Note: the PDK is modified. The flow below ran on ASAP7 with modified .lib files, in which the cells' delays, pin capacitances and power were randomly rescaled. The results are therefore not those of the original ASAP7. The other PDK files (.lef, .gds, wire RC) are unchanged.

$ cat config.mk
export PLATFORM = asap7
export DESIGN_NAME = glb_write_arbiter
export DESIGN_NICKNAME = d
export VERILOG_FILES = /design/src/rtl/glb_write_arbiter.sv
export SDC_FILE = /design/constraint.sdc
export NUM_CORES = 1
export LEC_CHECK = 0
export BUFFER_PORTS_ARGS = -buffer_cell BUFx2_ASAP7_75t_R
export CORE_ASPECT_RATIO = 1.1
export CORE_UTILIZATION = 54
export CORNER = WC
export DETAILED_ROUTE_END_ITERATION = 6
export PLACE_DENSITY = 0.89
export SYNTH_ARGS = -nofsm -noshare
export SYNTH_HDL_FRONTEND = slang
export SYNTH_SLANG_ARGS = --single-unit
export WC_NLDM_LIB_FILES = /design/modified/asap7sc7p5t_AO_RVT_SS_nldm_211120.lib /design/modified/asap7sc7p5t_INVBUF_RVT_SS_nldm_220122.lib /design/modified/asap7sc7p5t_OA_RVT_SS_nldm_211120.lib /design/modified/asap7sc7p5t_SIMPLE_RVT_SS_nldm_211120.lib /design/modified/asap7sc7p5t_SEQ_RVT_SS_nldm_220123.lib
$ cat constraint.sdc
# times in ps, capacitances in fF
create_clock -name clk -period 380 [get_ports clk]
set_input_delay 0 -clock clk [delete_from_list [all_inputs] [get_ports clk]]
set_output_delay 0 -clock clk [all_outputs]
set_load 5 [all_outputs]
$ cat src/rtl/glb_write_arbiter.sv
// glb_write_arbiter: round-robin arbiter that shares one valid/ready GLB write
// channel among NUM_SRC streaming sources. It arms on the falling edge of
// flush and grants bursts of up to BURST_LEN accepted beats per source. It
// raises all_done once every source has reported done.
// Optional: define GLB_ARB_STATS_EN to add the beat_total accepted-beat counter.
module glb_write_arbiter #(
  parameter int NUM_SRC   = 4,
  parameter int DATA_W    = 16,
  parameter int BURST_LEN = 8,
  localparam int ID_W     = (NUM_SRC > 1) ? $clog2(NUM_SRC) : 1,
  localparam int CNT_W    = $clog2(BURST_LEN + 1)
) (
  input  logic                      clk,
  input  logic                      rst,
  input  logic                      flush,
  input  logic [NUM_SRC*DATA_W-1:0] src_data,
  input  logic [NUM_SRC-1:0]        src_valid,
  output logic [NUM_SRC-1:0]        src_ready,
  input  logic [NUM_SRC-1:0]        src_done,
  output logic [DATA_W-1:0]         out_data,
  output logic                      out_valid,
  input  logic                      out_ready,
  output logic [ID_W-1:0]           out_src_id,
  output logic                      all_done
`ifdef GLB_ARB_STATS_EN
  ,
  output logic [31:0]               beat_total
`endif
);

  typedef enum logic [1:0] {S_IDLE, S_ARB, S_GRANT, S_DONE} state_t;

  state_t               state_q, state_d;
  logic                 flush_q;
  logic [ID_W-1:0]      rr_ptr_q, rr_ptr_d;
  logic [ID_W-1:0]      grant_q, grant_d;
  logic [CNT_W-1:0]     beat_cnt_q, beat_cnt_d;
  logic [NUM_SRC-1:0]   done_seen_q, done_seen_d;

  logic                 flush_fall, flush_rise;
  logic [NUM_SRC-1:0]   eligible;
  logic                 pick_found;
  logic [ID_W-1:0]      pick_idx;
  logic [DATA_W-1:0]    g_data;
  logic                 g_valid, g_done;
  logic                 accept, last_beat;
  logic [ID_W-1:0]      rr_next;

  assign flush_fall = flush_q & ~flush;
  assign flush_rise = flush & ~flush_q;

  // A source asserting done this cycle is excluded even if it is also valid.
  assign eligible = src_valid & ~done_seen_q & ~src_done;

  // Round-robin pick: first eligible source starting at rr_ptr, wrapping.
  always_comb begin
    int idx;
    idx        = 0;
    pick_found = 1'b0;
    pick_idx   = '0;
    for (int k = 0; k < NUM_SRC; k++) begin
      idx = int'(rr_ptr_q) + k;
      if (idx >= NUM_SRC) idx = idx - NUM_SRC;
      if (!pick_found && eligible[idx]) begin
        pick_found = 1'b1;
        pick_idx   = ID_W'(idx);
      end
    end
  end

  // Mux out the granted source's data, valid and done.
  always_comb begin
    g_data  = '0;
    g_valid = 1'b0;
    g_done  = 1'b0;
    for (int i = 0; i < NUM_SRC; i++) begin
      if (grant_q == ID_W'(i)) begin
        g_data  = src_data[i*DATA_W +: DATA_W];
        g_valid = src_valid[i];
        g_done  = src_done[i];
      end
    end
  end

  assign accept    = (state_q == S_GRANT) && g_valid && out_ready;
  assign last_beat = accept && (beat_cnt_q == CNT_W'(BURST_LEN - 1));
  assign rr_next   = (grant_q == ID_W'(NUM_SRC - 1)) ? '0 : grant_q + 1'b1;

  // State and bookkeeping registers with synchronous reset.
  always_ff @(posedge clk) begin
    if (rst) begin
      state_q     <= S_IDLE;
      flush_q     <= 1'b0;
      rr_ptr_q    <= '0;
      grant_q     <= '0;
      beat_cnt_q  <= '0;
      done_seen_q <= '0;
    end else begin
      state_q     <= state_d;
      flush_q     <= flush;
      rr_ptr_q    <= rr_ptr_d;
      grant_q     <= grant_d;
      beat_cnt_q  <= beat_cnt_d;
      done_seen_q <= done_seen_d;
    end
  end

  // Next-state logic: arming, arbitration, burst release and completion.
  always_comb begin
    state_d     = state_q;
    rr_ptr_d    = rr_ptr_q;
    grant_d     = grant_q;
    beat_cnt_d  = beat_cnt_q;
    done_seen_d = done_seen_q;
    if (state_q != S_IDLE) done_seen_d = done_seen_q | src_done;
    case (state_q)
      S_IDLE: begin
        if (flush_fall) begin
          state_d     = S_ARB;
          done_seen_d = '0;
        end
      end
      S_ARB: begin
        if (flush_rise) begin
          state_d = S_IDLE;
        end else if (pick_found) begin
          grant_d    = pick_idx;
          beat_cnt_d = '0;
          state_d    = S_GRANT;
        end else if (&done_seen_q) begin
          state_d = S_DONE;
        end
      end
      S_GRANT: begin
        // The beat on a release cycle still counts; the handshake is combinational.
        if (accept) beat_cnt_d = beat_cnt_q + 1'b1;
        if (flush_rise) begin
          state_d = S_IDLE;
        end else if (last_beat || !g_valid || g_done) begin
          state_d  = S_ARB;
          rr_ptr_d = rr_next;
        end
      end
      S_DONE: begin
        if (flush_fall) begin
          state_d     = S_ARB;
          done_seen_d = '0;
        end
      end
      default: state_d = S_IDLE;
    endcase
  end

  // Outputs: zero-latency passthrough while granted, all_done in DONE, else zero.
  always_comb begin
    out_data   = '0;
    out_valid  = 1'b0;
    src_ready  = '0;
    out_src_id = '0;
    all_done   = 1'b0;
    case (state_q)
      S_GRANT: begin
        out_data   = g_data;
        out_valid  = g_valid;
        out_src_id = grant_q;
        for (int i = 0; i < NUM_SRC; i++)
          src_ready[i] = (grant_q == ID_W'(i)) & out_ready;
      end
      S_DONE:  all_done = 1'b1;
      default: ;
    endcase
  end

`ifdef GLB_ARB_STATS_EN
  logic [31:0] beat_total_q;

  // Saturating count of accepted beats since the last arm.
  always_ff @(posedge clk) begin
    if (rst)                             beat_total_q <= '0;
    else if (flush_fall)                 beat_total_q <= '0;
    else if (accept && ~&beat_total_q)   beat_total_q <= beat_total_q + 32'd1;
  end

  assign beat_total = beat_total_q;
`endif

endmodule

$ cat asap7_excerpts/config.mk
# From asap7/config.mk (excerpt)
# The design's config.mk overrides what is set with ?=.
export DONT_USE_CELLS          = *x1p*_ASAP7* *xp*_ASAP7*
export DONT_USE_CELLS          += SDF* ICG*
export PLACE_DENSITY ?= 0.60
export MIN_ROUTING_LAYER       ?= M2
export MIN_CLK_ROUTING_LAYER   ?= M4
export MAX_ROUTING_LAYER       ?= M7
$ cat asap7_excerpts/tech.lef
# From asap7/lef/asap7_tech_1x_201209.lef (excerpt)
LAYER M2
  TYPE ROUTING ;
  DIRECTION HORIZONTAL ;
  WIDTH 0.018 ;
  PITCH 0.045 0.036 ;
END M2
LAYER M3
  TYPE ROUTING ;
  DIRECTION VERTICAL ;
  PITCH 0.036 ;
  WIDTH 0.018 ;
END M3
LAYER M4
  TYPE ROUTING ;
  DIRECTION HORIZONTAL ;
  PITCH 0.048 ;
  WIDTH 0.024 ;
END M4
LAYER M5
  TYPE ROUTING ;
  DIRECTION VERTICAL ;
  PITCH 0.048 ;
  WIDTH 0.024 ;
END M5
LAYER M6
  TYPE ROUTING ;
  DIRECTION HORIZONTAL ;
  PITCH 0.064 ;
  WIDTH 0.032 ;
END M6
LAYER M7
  TYPE ROUTING ;
  DIRECTION VERTICAL ;
  PITCH 0.064 ;
  WIDTH 0.032 ;
  TYPE ROUTING ;
  DIRECTION VERTICAL ;
END M7
# From asap7/lef/asap7sc7p5t_28_R_1x_220121a.lef (excerpt)
SITE asap7sc7p5t
  CLASS CORE ;
  SIZE 0.054 BY 0.270 ;
END asap7sc7p5t
$ cat asap7_excerpts/setRC.tcl
# From asap7/setRC.tcl (excerpt)
# kohm/um and fF/um, for estimates until the routed wires are extracted.
set_layer_rc -layer M2 -resistance 4.62311E-02 -capacitance 1.84542E-01
set_layer_rc -layer M3 -resistance 3.63251E-02 -capacitance 1.53955E-01
set_layer_rc -layer M4 -resistance 2.03083E-02 -capacitance 1.89434E-01
set_layer_rc -layer M5 -resistance 1.93005E-02 -capacitance 1.71593E-01
set_layer_rc -layer M6 -resistance 1.18619E-02 -capacitance 1.76146E-01
set_layer_rc -layer M7 -resistance 1.25311E-02 -capacitance 1.47030E-01
set_wire_rc -signal -resistance 3.23151E-02 -capacitance 1.73323E-01
set_wire_rc -clock -resistance 5.13971E-02 -capacitance 1.44549E-01
$ cat asap7_excerpts/modified/cells.lib
/* modified .lib (not the original values) */
/* Excerpt of the modified library that the flow read. It holds, for a selection of cell families,
   the type with the most instances after synthesis (run 1). Some cells of the worst setup path
   after layout (run 1) are included. Delay tables are given for some arcs of that path, cut to the
   rows and columns near its slews and loads. Of an arc's conditions, only those that set its delay
   on the path are kept. Further tables are examples, with their first few index points only. Units
   and nominal conditions, the same in each file, are given once. Other cells, attributes and tables
   are omitted. */
/* /design/modified/asap7sc7p5t_AO_RVT_SS_nldm_211120.lib (modified) */
library (asap7sc7p5t_AO_RVT_SS_nldm_211120) {
  delay_model : table_lookup;
  capacitive_load_unit (1,ff);
  leakage_power_unit : "1pW";
  time_unit : "1ps";
  voltage_unit : "1V";
  input_threshold_pct_fall : 50;
  input_threshold_pct_rise : 50;
  nom_voltage : 0.63;
  output_threshold_pct_fall : 50;
  output_threshold_pct_rise : 50;
  slew_lower_threshold_pct_fall : 10;
  slew_lower_threshold_pct_rise : 10;
  slew_upper_threshold_pct_fall : 90;
  slew_upper_threshold_pct_rise : 90;
  lu_table_template (delay_template_7x7_x1) {
    variable_1 : input_net_transition;
    variable_2 : total_output_net_capacitance;
  }
  power_lut_template (power_template_7x7_x1) {
    variable_1 : input_transition_time;
    variable_2 : total_output_net_capacitance;
  }
  cell (AO21x1_ASAP7_75t_R) {
    area : 0.08748;
    leakage_power () {
      value : 845.652;
    }
    pin (Y) {
      direction : output;
      function : "(A1 * A2) + (B)";
      timing () {
        related_pin : "B";
        timing_sense : positive_unate;
        timing_type : combinational;
        when : "(!A1 * A2)";
        cell_fall (delay_template_7x7_x1) {
          index_1 ("5, 10, 20, 40");
          index_2 ("0.72, 1.44, 2.88");
          values ( \
            "19.7152, 22.6349, 27.6332", \
            "20.5106, 23.4222, 28.4204", \
            "21.9874, 24.9063, 29.9046", \
            "24.9527, 27.873, 32.8873" \
          );
        }
      }
      internal_power () {
        related_pin : "B";
        when : "(!A1 * !A2)";
        rise_power (power_template_7x7_x1) {
          index_1 ("5, 10, 20");
          index_2 ("0.72, 1.44");
          values ( \
            "0.0883471, 0.0912453", \
            "0.085788, 0.0887983", \
            "0.0810828, 0.0837463" \
          );
        }
      }
    }
    pin (A1) {
      direction : input;
      capacitance : 0.463055;
      rise_capacitance : 0.463055;
      fall_capacitance : 0.456354;
    }
    pin (A2) {
      direction : input;
      capacitance : 0.475427;
      rise_capacitance : 0.475213;
      fall_capacitance : 0.475427;
    }
    pin (B) {
      direction : input;
      capacitance : 0.476227;
      rise_capacitance : 0.472807;
      fall_capacitance : 0.476227;
    }
  }
}
/* /design/modified/asap7sc7p5t_INVBUF_RVT_SS_nldm_220122.lib (modified) */
library (asap7sc7p5t_INVBUF_RVT_SS_nldm_211120) {
  lu_table_template (delay_template_7x7_x1) {
    variable_1 : input_net_transition;
    variable_2 : total_output_net_capacitance;
  }
  cell (BUFx2_ASAP7_75t_R) {
    area : 0.0729;
    leakage_power () {
      value : 1565.3;
    }
    pin (Y) {
      direction : output;
      function : "A";
    }
    pin (A) {
      direction : input;
      capacitance : 0.45585;
      rise_capacitance : 0.45585;
      fall_capacitance : 0.455738;
    }
  }
  cell (BUFx3_ASAP7_75t_R) {
    area : 0.08748;
    pin (Y) {
      direction : output;
      function : "A";
      timing () {
        related_pin : "A";
        timing_sense : positive_unate;
        timing_type : combinational;
        cell_fall (delay_template_7x7_x1) {
          index_1 ("20, 40");
          index_2 ("11.52, 23.04, 46.08");
          values ( \
            "43.7267, 60.5965, 93.8363", \
            "49.907, 66.6566, 99.8927" \
          );
        }
      }
    }
    pin (A) {
      direction : input;
      capacitance : 0.528936;
      rise_capacitance : 0.52889;
      fall_capacitance : 0.528936;
    }
  }
  cell (INVx1_ASAP7_75t_R) {
    area : 0.04374;
    leakage_power () {
      value : 480.867;
    }
    pin (Y) {
      direction : output;
      function : "!A";
      timing () {
        related_pin : "A";
        timing_sense : negative_unate;
        timing_type : combinational;
        cell_rise (delay_template_7x7_x1) {
          index_1 ("5, 10, 20");
          index_2 ("0.72, 1.44");
          values ( \
            "7.15394, 10.5288", \
            "8.42796, 11.8261", \
            "10.9512, 14.4207" \
          );
        }
      }
    }
    pin (A) {
      direction : input;
      capacitance : 0.694519;
      rise_capacitance : 0.694519;
      fall_capacitance : 0.693734;
    }
  }
}
/* /design/modified/asap7sc7p5t_OA_RVT_SS_nldm_211120.lib (modified) */
library (asap7sc7p5t_OA_RVT_SS_nldm_211120) {
  lu_table_template (delay_template_7x7_x1) {
    variable_1 : input_net_transition;
    variable_2 : total_output_net_capacitance;
  }
  cell (OA211x2_ASAP7_75t_R) {
    area : 0.11664;
    leakage_power () {
      value : 1616.2;
    }
    pin (Y) {
      direction : output;
      function : "(A1 * B * C) + (A2 * B * C)";
      timing () {
        related_pin : "B";
        timing_sense : positive_unate;
        timing_type : combinational;
        when : "(A1 * A2 * C)";
        cell_fall (delay_template_7x7_x1) {
          index_1 ("5, 10");
          index_2 ("1.44, 2.88, 5.76");
          values ( \
            "29.4982, 32.9747, 38.4519", \
            "30.4466, 33.9328, 39.4108" \
          );
        }
      }
    }
    pin (A1) {
      direction : input;
      capacitance : 0.429892;
      rise_capacitance : 0.427551;
      fall_capacitance : 0.429892;
    }
    pin (A2) {
      direction : input;
      capacitance : 0.457333;
      rise_capacitance : 0.457333;
      fall_capacitance : 0.456905;
    }
    pin (B) {
      direction : input;
      capacitance : 0.346695;
      rise_capacitance : 0.346695;
      fall_capacitance : 0.341938;
    }
    pin (C) {
      direction : input;
      capacitance : 0.356398;
      rise_capacitance : 0.356398;
      fall_capacitance : 0.349856;
    }
  }
}
/* /design/modified/asap7sc7p5t_SIMPLE_RVT_SS_nldm_211120.lib (modified) */
library (asap7sc7p5t_SIMPLE_RVT_SS_nldm_211120) {
  lu_table_template (delay_template_7x7_x1) {
    variable_1 : input_net_transition;
    variable_2 : total_output_net_capacitance;
  }
  power_lut_template (power_template_7x7_x1) {
    variable_1 : input_transition_time;
    variable_2 : total_output_net_capacitance;
  }
  cell (AND2x2_ASAP7_75t_R) {
    area : 0.08748;
    leakage_power () {
      value : 2348.8;
    }
    pin (Y) {
      direction : output;
      function : "(A * B)";
      timing () {
        related_pin : "A";
        timing_sense : positive_unate;
        timing_type : combinational;
        cell_fall (delay_template_7x7_x1) {
          index_1 ("40, 80, 160, 320");
          index_2 ("1.44, 2.88");
          values ( \
            "34.2722, 38.1066", \
            "44.0966, 48.1211", \
            "57.3081, 61.7259", \
            "75.153, 80.1267" \
          );
        }
      }
      internal_power () {
        related_pin : "B";
        rise_power (power_template_7x7_x1) {
          index_1 ("5, 10");
          index_2 ("1.44, 2.88, 5.76");
          values ( \
            "0.0999706, 0.104327, 0.108195", \
            "0.098748, 0.102815, 0.10679" \
          );
        }
      }
    }
    pin (A) {
      direction : input;
      capacitance : 0.434071;
      rise_capacitance : 0.434071;
      fall_capacitance : 0.424039;
    }
    pin (B) {
      direction : input;
      capacitance : 0.475676;
      rise_capacitance : 0.475191;
      fall_capacitance : 0.475676;
    }
  }
  cell (NAND2x1_ASAP7_75t_R) {
    area : 0.08748;
    leakage_power () {
      value : 673.134;
    }
    pin (Y) {
      direction : output;
      function : "(!A) + (!B)";
      timing () {
        related_pin : "A";
        timing_sense : negative_unate;
        timing_type : combinational;
        cell_rise (delay_template_7x7_x1) {
          index_1 ("5, 10, 20");
          index_2 ("0.72, 1.44");
          values ( \
            "8.60483, 11.3333", \
            "9.55001, 12.3019", \
            "11.5837, 14.3189" \
          );
        }
      }
    }
    pin (A) {
      direction : input;
      capacitance : 1.03589;
      rise_capacitance : 1.03589;
      fall_capacitance : 0.99951;
    }
    pin (B) {
      direction : input;
      capacitance : 1.03538;
      rise_capacitance : 1.03527;
      fall_capacitance : 1.03538;
    }
  }
  cell (NOR2x1_ASAP7_75t_R) {
    area : 0.08748;
    leakage_power () {
      value : 1136.13;
    }
    pin (Y) {
      direction : output;
      function : "(!A * !B)";
      timing () {
        related_pin : "A";
        timing_sense : negative_unate;
        timing_type : combinational;
        cell_rise (delay_template_7x7_x1) {
          index_1 ("5, 10, 20");
          index_2 ("0.72, 1.44");
          values ( \
            "11.2952, 15.0618", \
            "12.6172, 16.4117", \
            "14.9058, 18.7287" \
          );
        }
      }
    }
    pin (A) {
      direction : input;
      capacitance : 1.02482;
      rise_capacitance : 0.99527;
      fall_capacitance : 1.02482;
    }
    pin (B) {
      direction : input;
      capacitance : 1.04166;
      rise_capacitance : 1.04166;
      fall_capacitance : 1.03978;
    }
  }
  cell (OR2x2_ASAP7_75t_R) {
    area : 0.08748;
    leakage_power () {
      value : 1031.17;
    }
    pin (Y) {
      direction : output;
      function : "(A) + (B)";
      timing () {
        related_pin : "B";
        timing_sense : positive_unate;
        timing_type : combinational;
        cell_fall (delay_template_7x7_x1) {
          index_1 ("10, 20, 40");
          index_2 ("1.44, 2.88, 5.76");
          values ( \
            "25.5399, 29.2475, 35.3604", \
            "27.5444, 31.2607, 37.3748", \
            "31.9757, 35.6627, 41.7444" \
          );
        }
      }
    }
    pin (A) {
      direction : input;
      capacitance : 0.624405;
      rise_capacitance : 0.613329;
      fall_capacitance : 0.624405;
    }
    pin (B) {
      direction : input;
      capacitance : 0.642604;
      rise_capacitance : 0.642604;
      fall_capacitance : 0.641276;
    }
  }
  cell (XNOR2x2_ASAP7_75t_R) {
    area : 0.16038;
    leakage_power () {
      value : 3279.96;
    }
    pin (Y) {
      direction : output;
      function : "(A * B) + (!A * !B)";
      timing () {
        related_pin : "A";
        timing_sense : positive_unate;
        timing_type : combinational;
        when : "B";
        cell_rise (delay_template_7x7_x1) {
          index_1 ("5, 10");
          index_2 ("1.44, 2.88, 5.76");
          values ( \
            "29.3256, 34.7376, 44.0887", \
            "30.5426, 35.9566, 45.3085" \
          );
        }
      }
    }
    pin (A) {
      direction : input;
      capacitance : 0.830016;
      rise_capacitance : 0.829267;
      fall_capacitance : 0.830016;
    }
    pin (B) {
      direction : input;
      capacitance : 0.790088;
      rise_capacitance : 0.790088;
      fall_capacitance : 0.711756;
    }
  }
}
/* /design/modified/asap7sc7p5t_SEQ_RVT_SS_nldm_220123.lib (modified) */
library (asap7sc7p5t_SEQ_RVT_SS_nldm_220123) {
  lu_table_template (delay_template_7x7) {
    variable_1 : input_net_transition;
    variable_2 : total_output_net_capacitance;
  }
  power_lut_template (passive_power_template_7x1) {
    variable_1 : input_transition_time;
  }
  cell (DFFHQNx1_ASAP7_75t_R) {
    area : 0.2916;
    leakage_power () {
      value : 2077.84;
    }
    pin (QN) {
      direction : output;
      function : "IQN";
      timing () {
        related_pin : "CLK";
        timing_sense : non_unate;
        timing_type : rising_edge;
        cell_fall (delay_template_7x7) {
          index_1 ("10, 20, 40, 80");
          index_2 ("0.72, 1.44");
          values ( \
            "45.9915, 51.3891", \
            "48.3438, 53.7413", \
            "52.7843, 58.1792", \
            "59.6998, 65.0891" \
          );
        }
      }
    }
    pin (CLK) {
      direction : input;
      capacitance : 0.428772;
      rise_capacitance : 0.428704;
      fall_capacitance : 0.428772;
      internal_power () {
        when : "(!D * !QN)";
        fall_power (passive_power_template_7x1) {
          index_1 ("5, 10");
          values ( \
            "0.455815, 0.453691" \
          );
        }
      }
    }
    pin (D) {
      direction : input;
      capacitance : 0.503737;
      rise_capacitance : 0.503737;
      fall_capacitance : 0.497911;
    }
    ff (IQN,IQNN) {
      clocked_on : "CLK";
      next_state : "!D";
    }
  }
}
# results with the modified .lib
== Yosys cells after proc, flatten, opt, wreduce, memory -nomap -nowiden ==
Index checks and enable logic that the tools add are counted.
Cells by class
  mux-type cells: 56
  order comparisons: 8
  reduce and logical (&&, ||, !) cells: 22
  equal/unequal tests: 13
  bitwise operators: 14
  add/subtract/negate cells: 9
Operator list (number)
  < comparator 32 x 4 -> 1 bit, second input constant: 4
  two-way mux 32 bit: 4
  two-way mux 16 bit: 5
  two-way mux 4 bit: 7
  two-way mux 2 bit: 12
  two-way mux 1 bit: 22
  subtractor 3 x 3 -> 4 bit, second input constant: 3
  >= comparator 3 bit, second input constant: 3
  AND reduction 3 bit: 3
  AND 4 bit: 2
  binary-select mux 1 bit (select 2 bit): 4
  equality test 2 bit, second input constant: 4
  inverter 4 bit: 2
  case mux 4 bit (2 select lines): 1
  AND reduction 4 bit: 2
  adder 2 x 2 -> 3 bit, second input constant: 2
  AND 1 bit: 6
  logical AND 1 bit: 6
  inequality test 2 bit, second input constant: 3
  case mux 2 bit (3 select lines): 1
  adder 4 x 1 -> 4 bit, second input constant: 1
  equality test 2 x 1 -> 1 bit, second input constant: 2
  equality test 4 x 3 -> 1 bit, second input constant: 1
  logical NOT 1 bit: 4
  13 further kinds: 18
Word-level totals
  input bits: 76
  output and inout bits: 24
  register bits: 15

== Depth between registers and ports, before layout ==
Gate-level depths: netlist (run 1).
  depth in word-level cells: 19
  gate-level depth with buffers: 8
  mapped depth without buffers: 5

== Worst setup path before layout (run 1) ==
OpenSTA, ideal clock, no wires.
  kind: register to register
  start: register state_q[0]
  end: register beat_cnt_q[2]
  stages on the path, launching flop included: 8
  clock period less this slack: 250.1 ps
  arrival time: 245.1 ps
  slack: 129.9 ps
  cells stage by stage: DFFHQNx1 > BUFx12f > INVx5 > OR3x1 > OR3x2 > AND3x1 > AO221x1 > BUFx6f
On the way
  word-level cells in the longest chain between the ends: 5
  elaborated cells between the ends (all ways): 10
Ends and longest elaborated chain
  start: declaration: RTL line 33  | state_t state_q, state_d;
  start signal: assignment: RTL line 99  | state_q <= state_d;
  equality test 2 bit: RTL line 85, 116
  logical AND 1 bit (2 in series): RTL line 85  | assign accept = (state_q == S_GRANT) && g_valid && out_ready;
  inequality test 2 bit (no source line)
  AND reduction 4 bit (no source line)
  end signal: assignment: RTL line 103  | beat_cnt_q <= beat_cnt_d;
  end: declaration: RTL line 37  | logic [CNT_W-1:0] beat_cnt_q, beat_cnt_d;
Several ways; a longest one is shown, not always the timed one.
A chain may end at the register's enable or synchronous reset.

== Final worst setup path (run 1) ==
  start: register grant_q[0]
  end: output port out_data[5]
On the way
  word-level cells in the longest chain between the ends: 6
  elaborated cells between the ends (all ways): 9
Ends and longest elaborated chain
  start: declaration: RTL line 36  | logic [ID_W-1:0] grant_q, grant_d;
  start signal: assignment: RTL line 102  | grant_q <= grant_d;
  logical NOT 2 bit: RTL line 77  | if (grant_q == ID_W'(i)) begin
  two-way mux 16 bit (3 in series): RTL line 77
  two-way mux 16 bit (*): RTL line 77
  two-way mux 16 bit (*): RTL line 161  | case (state_q)
  end: declaration: RTL line 20  | output logic [DATA_W-1:0] out_data,
Mark *: on every way between the ends. The rest lies on a longest branch, timed or not.

== Use of the excerpt's cells after synthesis (run 1) ==
Instances and area
  AO21x1: number 42, area 3.674 um^2
  BUFx2: number 38, area 2.770 um^2
  AND2x2: number 37, area 3.237 um^2
  OA211x2: number 25, area 2.916 um^2
  INVx1: number 23, area 1.006 um^2
  OR2x2: number 19, area 1.662 um^2
  DFFHQNx1: number 15, area 4.374 um^2
  NAND2x1: number 9, area 0.787 um^2
  NOR2x1: number 7, area 0.612 um^2
  XNOR2x2: number 2, area 0.321 um^2
  other types (23): number 64, area 7.888 um^2
  all cells: number 281, area 29.247 um^2

== Cell delays on the worst setup path of the routed design (run 1) ==
With extracted wires. A load is pins plus wire; the timer also models wire resistance, so a delay can differ from the table's value at that load.
Launch
  kind: register to output
  launch clock arrival: 55.8 ps
Arc by arc
  DFFHQNx1: pins CLK -> QN, edge in and out rise -> fall, input wire delay 0.0 ps, input slew 39.2 ps, fanout 2, load capacitance 1.40 fF, arc delay 57.6 ps, arrival at the output 113.4 ps
  BUFx3: pins A -> Y, edge in and out fall -> fall, input wire delay 0.1 ps, input slew 25.5 ps, fanout 42, load capacitance 24.88 fF, arc delay 62.6 ps, arrival at the output 176.1 ps
  AND2x2: pins A -> Y, edge in and out fall -> fall, input wire delay 5.5 ps, input slew 87.3 ps, fanout 1, load capacitance 0.65 fF, arc delay 43.1 ps, arrival at the output 224.6 ps
  AO21x1: pins B -> Y, edge in and out fall -> fall, input wire delay 0.1 ps, input slew 11.8 ps, fanout 1, load capacitance 0.71 fF, arc delay 20.7 ps, arrival at the output 245.4 ps
  OR2x2: pins B -> Y, edge in and out fall -> fall, input wire delay 0.1 ps, input slew 10.5 ps, fanout 1, load capacitance 0.41 fF, arc delay 23.0 ps, arrival at the output 268.4 ps
  OA211x2: pins B -> Y, edge in and out fall -> fall, input wire delay 0.0 ps, input slew 9.8 ps, fanout 1, load capacitance 0.55 fF, arc delay 28.3 ps, arrival at the output 296.7 ps
  BUFx2: pins A -> Y, edge in and out fall -> fall, input wire delay 0.0 ps, input slew 11.2 ps, fanout 1, load capacitance 5.51 fF, arc delay 36.5 ps, arrival at the output 333.2 ps
End of the path
  arrival time: 334.2 ps
  required time: 380.0 ps
  slack: 45.8 ps

# results with the modified .lib
==> flow_metrics.tcl, run 1 <==
set metrics [dict create \
    status "finished clean" \
    path_clk_slew_ps 39 \
    final_max_slew_viol_count 0 \
    hp-class "in2reg" \
    grt_pass1_vias 2565 \
    fill_cells 299 \
    drt_wl_total_um 696 \
    cts_tree "built" \
    cts_sinks 15 \
    die_h_um 9.72 \
    drc 0 \
    std_cell_rows 28 \
    wire_per_inst_um 1.71 \
    numPortBuffers 99 \
    synth_top_area_share_pct 15.0 \
    tns_ps 0 \
    synth-seq-area-share_pct 15.0 \
    period_minus_slack_ps 334 \
    layout.cells.non_filler 407 \
    final_hold_viol_count 0 \
    fin_util_pct 67.7 \
    cp_num_buf_inv 2 \
    drt-initial-drc-count 61 \
    multi_input_area_um2 20.3 \
    m2_length_um 227 \
    m3_length_um 297 \
    vdd_drop_max_mv 1.23 \
    p_leak_nw 352 \
    vias 2791 \
    gp_congestion 0.532 \
    yosysUniqueCellTypes 33 \
    start_util_pct 55.5 \
    cp_slowest_stage_delay_ps 63 \
    nNetsFinal 428 \
    grt_max_degree 43 \
    worst-setup-path-type "reg2out" \
    total_power_mw 0.145 \
    tightest_slew_ps 120 \
    max-slew-margin-rel_pct 62.4 \
    crit_family "buffers and inverters" \
    core_area_um2 52.7 \
    synth.net_count 357 \
    dp.cells 398 \
    finish.instance_area_um2 35.6 \
    regArea_um2 4.37 \
    path_max_fanout 42 \
    cp_slowest_cell "BUFx3" \
    synth_area_leader_cell "DFFHQNx1" \
    firstDrtPassIters 3 \
    pin_count 100 \
    startpoint_type "flip-flop" \
    layout-drive-gt1-share_pct 60.4 \
    cp_cell_sequence "BUFx3, AND2x2, AO21x1, OR2x2, OA211x2, BUFx2" \
    worst_slack_ps 45.8 \
    ys_ff_latch 15 \
    place_area_um2 35.0 \
    root_buffer "BUFx2" \
    cts.path.max_buffers 2 \
    power.density_mw_per_mm2 4060 \
    synth_warnings 1 \
    htree_levels 1 \
    rsz0062_at_grt "no" \
    cts_setup_buffers 0 \
    insertedDiodeCount 0 \
    grt_usage_pct 9.50 \
    synth.avg_cell_area_um2 0.104 \
    dp_hpwl_um 559 \
    finalCritPeriodShare_pct 88.0 \
    vias_per_cell 6.86 \
    hold_ws_ps 0.686 \
    syn_inst 281 \
    cp.required_ps 380 \
    overflow 0 \
    critPathArrivalTime_ps 334 \
    synth_area_um2 29.2 \
    grt_first_pass_wirelength_mm 1.11 \
    setup_viol 0 \
    drv_cap 0 \
    syn_to_final_growth_pct 21.8 \
    die_x_um 9.02 \
    fin_worst_skew_ps 4.97 \
    pre_cts_slack_ps 84.6 \
    clkLatencyLatePin_ps 56 \
    fmax_mhz 2990 \
    die_area_um2 87.6 \
    cts_made_buffers 3 \
    cts_resized 0 \
    cp-end-kind "output pin" \
    synthTopCellsByArea "DFFHQNx1 (15%), AO21x1 (13%), AND2x2 (11%)" \
    ant_nets 0 \
    route.m4.wl_um 136 \
]
-- worst reg2reg max path: cells and delay by family, from the launching register on --
kind,cells,stage delay (ps)
simple gates,3,135
buf+inv,1,70
flops,1,57
compound gates,2,21
-- worst paths after layout --
path	start	slack [ps]	endpoint	cells past startpoint
max	grant_q[0]	46	out_data[5]	6
min	rst	0.7	beat_cnt_q[0]	3
max reg2reg	grant_q[0]	81	beat_cnt_q[0]	6
min reg2reg	rr_ptr_q[0]	65	rr_ptr_q[0]	1
-- cell families after synthesis --
logic type,count (synthesis),synth area share (%)
simple gates,102,32.0
flops,15,15.0
buf+inv,66,15.7
compound gates,96,36.3
xor+xnor,2,1.10
-- registers in the layout, indices dropped and copies added, names as in the netlist --
name	flops
grant_q	2
rr_ptr_q	2
beat_cnt_q	4
flush_q	1
done_seen_q	4
state_q	2
-- report_power, final --
| group | internal (mW) | switching, mW | leakage [nW] |
|---|---|---|---|
| combinational | 0.0384 | 0.0356 | 323 |
| sequential | 0.0435 | 0.00682 | 25.6 |
| clock | 0.00842 | 0.0116 | 3.13 |
-- routing by layer --
metal	up-vias	global-route usage [%]	part of all wire, %
M7	-	0	0
M2	1382	22.2	33
M5	0	3.72	4.9
M3	261	17.5	43
M6	0	0	0
M1	1111	-	-
M4	37	3.09	20
-- layout by cell type (no fill, tap or decap), types with 5 or more instances in the layout --
cell type	synthesis	layout
AND2x2	37	37
AND3x1	9	9
AOI211x1	5	5
OR3x1	5	5
BUFx2	38	108
OA211x2	25	25
NAND2x1	9	9
INVx1	23	23
AND4x1	7	7
NOR2x1	7	7
OA21x2	5	5
AO21x1	42	42
OR2x2	19	19
AO32x1	5	5
DFFHQNx1	15	15
-- layout make-up --
type	instances	area share [%]
Sequential cell	15	12.3
Inverter	24	3.11
Timing Repair Buffer	108	22.3
Multi-Input combinational cell	200	57.0
Tap cell	56	4.58
Clock buffer	4	0.818
-- Yosys cell counts --
cell       n
AND4x1     7
NOR2x1     7
OR3x2      1
NAND3x1    2
OA21x2     5
AND2x2    37
AOI21x1    2
AOI211x1   5
OR3x1      5
INVx5      1
OR5x2      1
AO211x2    2
BUFx12f    1
DFFHQNx1  15
NAND2x1    9
OAI21x1    3
BUFx2     38
OA22x2     1
AND4x2     2
AO33x2     1
AND3x1     9
INVx1     23
OR4x1      2
OR2x2     19
BUFx6f     3
OR2x4      1
AO221x1    2
AO21x1    42
OA211x2   25
XNOR2x2    2
OA33x2     2
AO32x1     5
OAI22x1    1
-- timing repair --
item | 4_1_cts | 5_1_grt
endpoints found under the setup margin | 0 | 0
endpoints found under the hold margin | 8 | 0
hold buffers | 5 | 0
(Power assumes the default switching activity.)
==> run 2, diff against run 1 <==
--- a/config.mk
+++ b/config.mk
@@ -10,7 +10,7 @@
 export CORE_UTILIZATION = 54
 export CORNER = WC
 export DETAILED_ROUTE_END_ITERATION = 6
-export PLACE_DENSITY = 0.89
+export PLACE_DENSITY_LB_ADDON = 0.2
 export SYNTH_ARGS = -nofsm -noshare
 export SYNTH_HDL_FRONTEND = slang
 export SYNTH_SLANG_ARGS = --single-unit
# results with the modified .lib
==> flow_metrics.tcl, run 2 (same netlist as run 1, synthesis figures left out) <==
set metrics [dict create \
    cp_slowest_stage_delay_ps 78 \
    cts_sinks 15 \
    die_area_um2 87.6 \
    dp.cells 398 \
    finalCritPeriodShare_pct 93.2 \
    start_util_pct 55.5 \
    gp_congestion 0.534 \
    status "finished clean" \
    cts_resized 0 \
    drt-initial-drc-count 31 \
    p_leak_nw 353 \
    final_hold_viol_count 0 \
    multi_input_area_um2 20.3 \
    largestRegisters "beat_cnt_q: 4 flops, done_seen_q: 4 flops" \
    dp_hpwl_um 575 \
    pin_count 100 \
    wire_per_inst_um 1.76 \
    final_max_slew_viol_count 0 \
    grt_usage_pct 9.87 \
    numPortBuffers 99 \
    cts_tree "built" \
    root_buffer "BUFx2" \
    htree_levels 1 \
    period_minus_slack_ps 354 \
    clkLatencyLatePin_ps 57 \
    die_x_um 9.02 \
    grt_max_degree 38 \
    vias_per_cell 6.75 \
    grt_pass1_vias 2592 \
    cts_made_buffers 3 \
    fmax_mhz 2820 \
    cts.path.max_buffers 2 \
    critPathArrivalTime_ps 354 \
    drv_cap 0 \
    std_cell_rows 28 \
    syn_to_final_growth_pct 22.1 \
    overflow 0 \
    cp.required_ps 380 \
    cp-end-kind "output pin" \
    vias 2753 \
    max-slew-margin-rel_pct 64.6 \
    final_common_cell "BUFx2" \
    core_area_um2 52.7 \
    layout-drive-gt1-share_pct 60.5 \
    layout.cells.non_filler 408 \
    fin_util_pct 67.8 \
    most-common-layout-cells "BUFx2 (109), AO21x1 (42), AND2x2 (37), OA211x2 (25), INVx1 (23)" \
    die_h_um 9.72 \
    worst-setup-path-type "reg2out" \
    vdd_drop_max_mv 0.875 \
    insertedDiodeCount 0 \
    tns_ps 0 \
    ant_nets 0 \
    firstDrtPassIters 2 \
    tightest_slew_ps 113 \
    path_max_fanout 37 \
    holdPathStages 5 \
    r2r.worst_path.cells 4 \
    setup_viol 0 \
    regArea_um2 4.37 \
    fin_worst_skew_ps 3.90 \
    drt_wl_total_um 719 \
    startpoint_type "flip-flop" \
    nNetsFinal 429 \
    grt_first_pass_wirelength_mm 1.15 \
    cp_cell_sequence "BUFx3, AND2x2, AO21x1, OR2x2, OA211x2, BUFx2" \
    hold_ws_ps 0.585 \
    drc 0 \
    power.density_mw_per_mm2 4080 \
    hp-class "in2reg" \
    rsz0062_at_grt "no" \
    cp_slowest_cell "DFFHQNx1" \
    path_clk_slew_ps 38 \
    fill_cells 334 \
]
-- run 2: repair_timing --
action                     4_1_cts  5_1_grt
hold endpoints to repair         8        1
hold buffers                     5        1
setup endpoints to repair        0        0
setup buffers                    0        0
-- run 2: routing by layer --
layer	wire, um	global-route usage [%]	vias to the layer above
M1	-	-	1113
M2	250	22.1	1401
M3	328	19.6	196
M4	105	2.80	43
M5	33	3.38	0
M6	0	0	0
M7	0	0	-
-- run 2: final timing paths --
check	end	start	slack, ps
worst min register to register	rr_ptr_q[0]	rr_ptr_q[0]	62
worst max register to register	beat_cnt_q[2]	state_q[1]	103
worst min-delay path	rr_ptr_q[1]	out_ready	0.6
worst max-delay path	out_data[14]	grant_q[0]	26
-- run 2: report_power, final --
part / total (mW) / internal (mW) / switching, mW / leakage (nW)
sequential: 0.0509 / 0.0435 / 0.00742 / 25.6
clock: 0.0204 / 0.00842 / 0.0120 / 3.13
combinational: 0.0743 / 0.0385 / 0.0355 / 324
total: 0.146 / 0.0904 / 0.0549 / 353
-- run 2: final cells by class --
cell class,instances,share of cell area (%)
Timing Repair Buffer,109,22.4
Inverter,24,3.10
Clock buffer,4,0.817
Sequential cell,15,12.2
Multi-Input combinational cell,200,56.8
Tap cell,56,4.57
-- run 2: critical path: cells and delay by family (launching register included) --
kind                   cells  cell delay (ps)
flip-flops                 1               78
buffers and inverters      2               99
AO/OA/AOI/OAI              2               49
AND/OR/NAND/NOR            2               64
-- run 2: stage by stage --
stage | instance area, um2 | total power [mW] | setup slack, ps
floorplan | 29.2 | 0.116 | 130
global placement | 35.0 | 0.125 | 96.6
detailed placement | 35.0 | 0.125 | 94.8
CTS | 35.6 | 0.145 | 30.1
global route | 35.7 | 0.151 | 16.7
finish | 35.7 | 0.146 | 25.8
==> run 3, diff against run 2 <==
--- a/config.mk
+++ b/config.mk
@@ -7,10 +7,11 @@
 export LEC_CHECK = 0
 export BUFFER_PORTS_ARGS = -buffer_cell BUFx2_ASAP7_75t_R
 export CORE_ASPECT_RATIO = 1.1
-export CORE_UTILIZATION = 54
+export CORE_UTILIZATION = 41
 export CORNER = WC
 export DETAILED_ROUTE_END_ITERATION = 6
 export PLACE_DENSITY_LB_ADDON = 0.2
+export RECOVER_POWER = 100
 export SYNTH_ARGS = -nofsm -noshare
 export SYNTH_HDL_FRONTEND = slang
 export SYNTH_SLANG_ARGS = --single-unit
# results with the modified .lib
==> flow_metrics.tcl, run 3 (same netlist as run 1, synthesis figures left out) <==
set metrics [dict create \
    final_hold_viol_count 0 \
    clkLatencyLatePin_ps 59 \
    cts_made_buffers 3 \
    overflow 0 \
    syn_to_final_growth_pct 23.4 \
    grt_first_pass_wirelength_mm 1.19 \
    setup_viol 0 \
    fmax_mhz 2910 \
    place_area_um2 35.3 \
    dp_hpwl_um 584 \
    r2r.worst_path.cells 6 \
    pre_cts_slack_ps 104 \
    final_max_slew_viol_count 0 \
    most-common-layout-cells "BUFx2 (111), AO21x1 (42), AND2x2 (37), OA211x2 (25), INVx1 (23)" \
    layout-drive-gt1-share_pct 60.5 \
    die_x_um 10.1 \
    worst_slack_ps 36.6 \
    firstDrtPassIters 3 \
    cts_sinks 15 \
    drt-initial-drc-count 92 \
    critPathArrivalTime_ps 343 \
    max-slew-margin-rel_pct 52.4 \
    rsz0062_at_grt "no" \
    root_buffer "BUFx2" \
    cts_tree "built" \
    fin_util_pct 52.3 \
    final_common_cell "BUFx2" \
    cts_hold_buffers 7 \
    cts_resized 0 \
    vias_per_cell 6.46 \
    finish.instance_area_um2 36.1 \
    tns_ps 0 \
    core_area_um2 69.1 \
    cp-end-kind "output pin" \
    ant_nets 0 \
    htree_levels 1 \
    cts_setup_buffers 0 \
    finalCritPeriodShare_pct 90.4 \
    largestRegisters "beat_cnt_q: 4 flops, done_seen_q: 4 flops" \
    start_util_pct 42.4 \
    vdd_drop_max_mv 1.07 \
    startpoint_type "flip-flop" \
    path_clk_slew_ps 38 \
    gp_congestion 0.538 \
    endpoint "out_data[14]" \
    hp-class "in2reg" \
    reg2reg_from "grant_q[0]" \
    vias 2701 \
    die_area_um2 109 \
    wire_per_inst_um 1.74 \
    insertedDiodeCount 0 \
    fill_cells 410 \
    reg2reg_slack_ps 97 \
    fin_worst_skew_ps 7.04 \
    worst_setup_path_startpoint "grant_q[0]" \
    pin_count 100 \
    worst-setup-path-type "reg2out" \
    numPortBuffers 99 \
    period_minus_slack_ps 343 \
    grt_pass1_vias 2630 \
    nNetsFinal 431 \
    grt_max_degree 43 \
    status "finished clean" \
    cp.required_ps 380 \
    drv_cap 0 \
    cts.path.max_buffers 2 \
    path_max_fanout 36 \
    die_h_um 10.9 \
    drc 0 \
    power.density_mw_per_mm2 4010 \
    grt_usage_pct 8.15 \
    total_power_mw 0.145 \
    std_cell_rows 32 \
    p_leak_nw 355 \
    reg2reg_to "beat_cnt_q[1]" \
    tightest_slew_ps 152 \
    drt_wl_total_um 728 \
]
==> run 3: through the flow <==
step           std cells  hold WS (ps)
6_report             418         0.596
5_1_grt              418        0.0915
4_1_cts              417         0.279
3_5_place_dp         406          37.8
3_3_place_gp         406          37.8
2_1_floorplan        281          10.8
==> run 3: power breakdown <==
group / leakage [nW] / internal, mW / switching, mW / total (mW)
clock network: 2.83 / 0.00684 / 0.0128 / 0.0197
registers: 25.6 / 0.0434 / 0.00726 / 0.0507
logic: 326 / 0.0387 / 0.0355 / 0.0745
total: 355 / 0.0890 / 0.0556 / 0.145
==> run 3: metal layers <==
metal	share of wire [%]	up-vias	wire [um]	track usage [%]
M1	-	1117	-	-
M2	37	1359	271	18.7
M3	44	183	320	15.8
M4	14	42	102	2.37
M5	4.7	0	34	2.80
M6	0	0	0	0
M7	0	-	0	0
==> run 3: how the worst min path moves through the flow <==
stage | start | to | slack (ps) | cells after the start
floorplan | flush | flush_q | 11 | 1
global placement | flush | flush_q | 38 | 2
detailed placement | flush | flush_q | 38 | 2
CTS | rst | rr_ptr_q[0] | 0.3 | 3
global route | rst | rr_ptr_q[1] | 0.09 | 3
finish | rst | rr_ptr_q[0] | 0.6 | 3
==> run 3: critical path, cell delays in order, from the launching register on <==
cell and delay [ps]:
DFFHQNx1 59, INVx1 28, BUFx2 86, AO21x1 30, OR2x2 18, OA211x2 20, BUFx2 35
==> run 3: area by class of cell <==
class / count / area, um2 / share of cell area (%)
Multi-Input combinational cell: 200 / 20.3 / 56.2
Timing Repair Buffer: 111 / 8.19 / 22.7
Sequential cell: 15 / 4.37 / 12.1
Tap cell: 64 / 1.87 / 5.17
Inverter: 24 / 1.11 / 3.07
Clock buffer: 3 / 0.219 / 0.606
Clock inverter: 1 / 0.0583 / 0.162
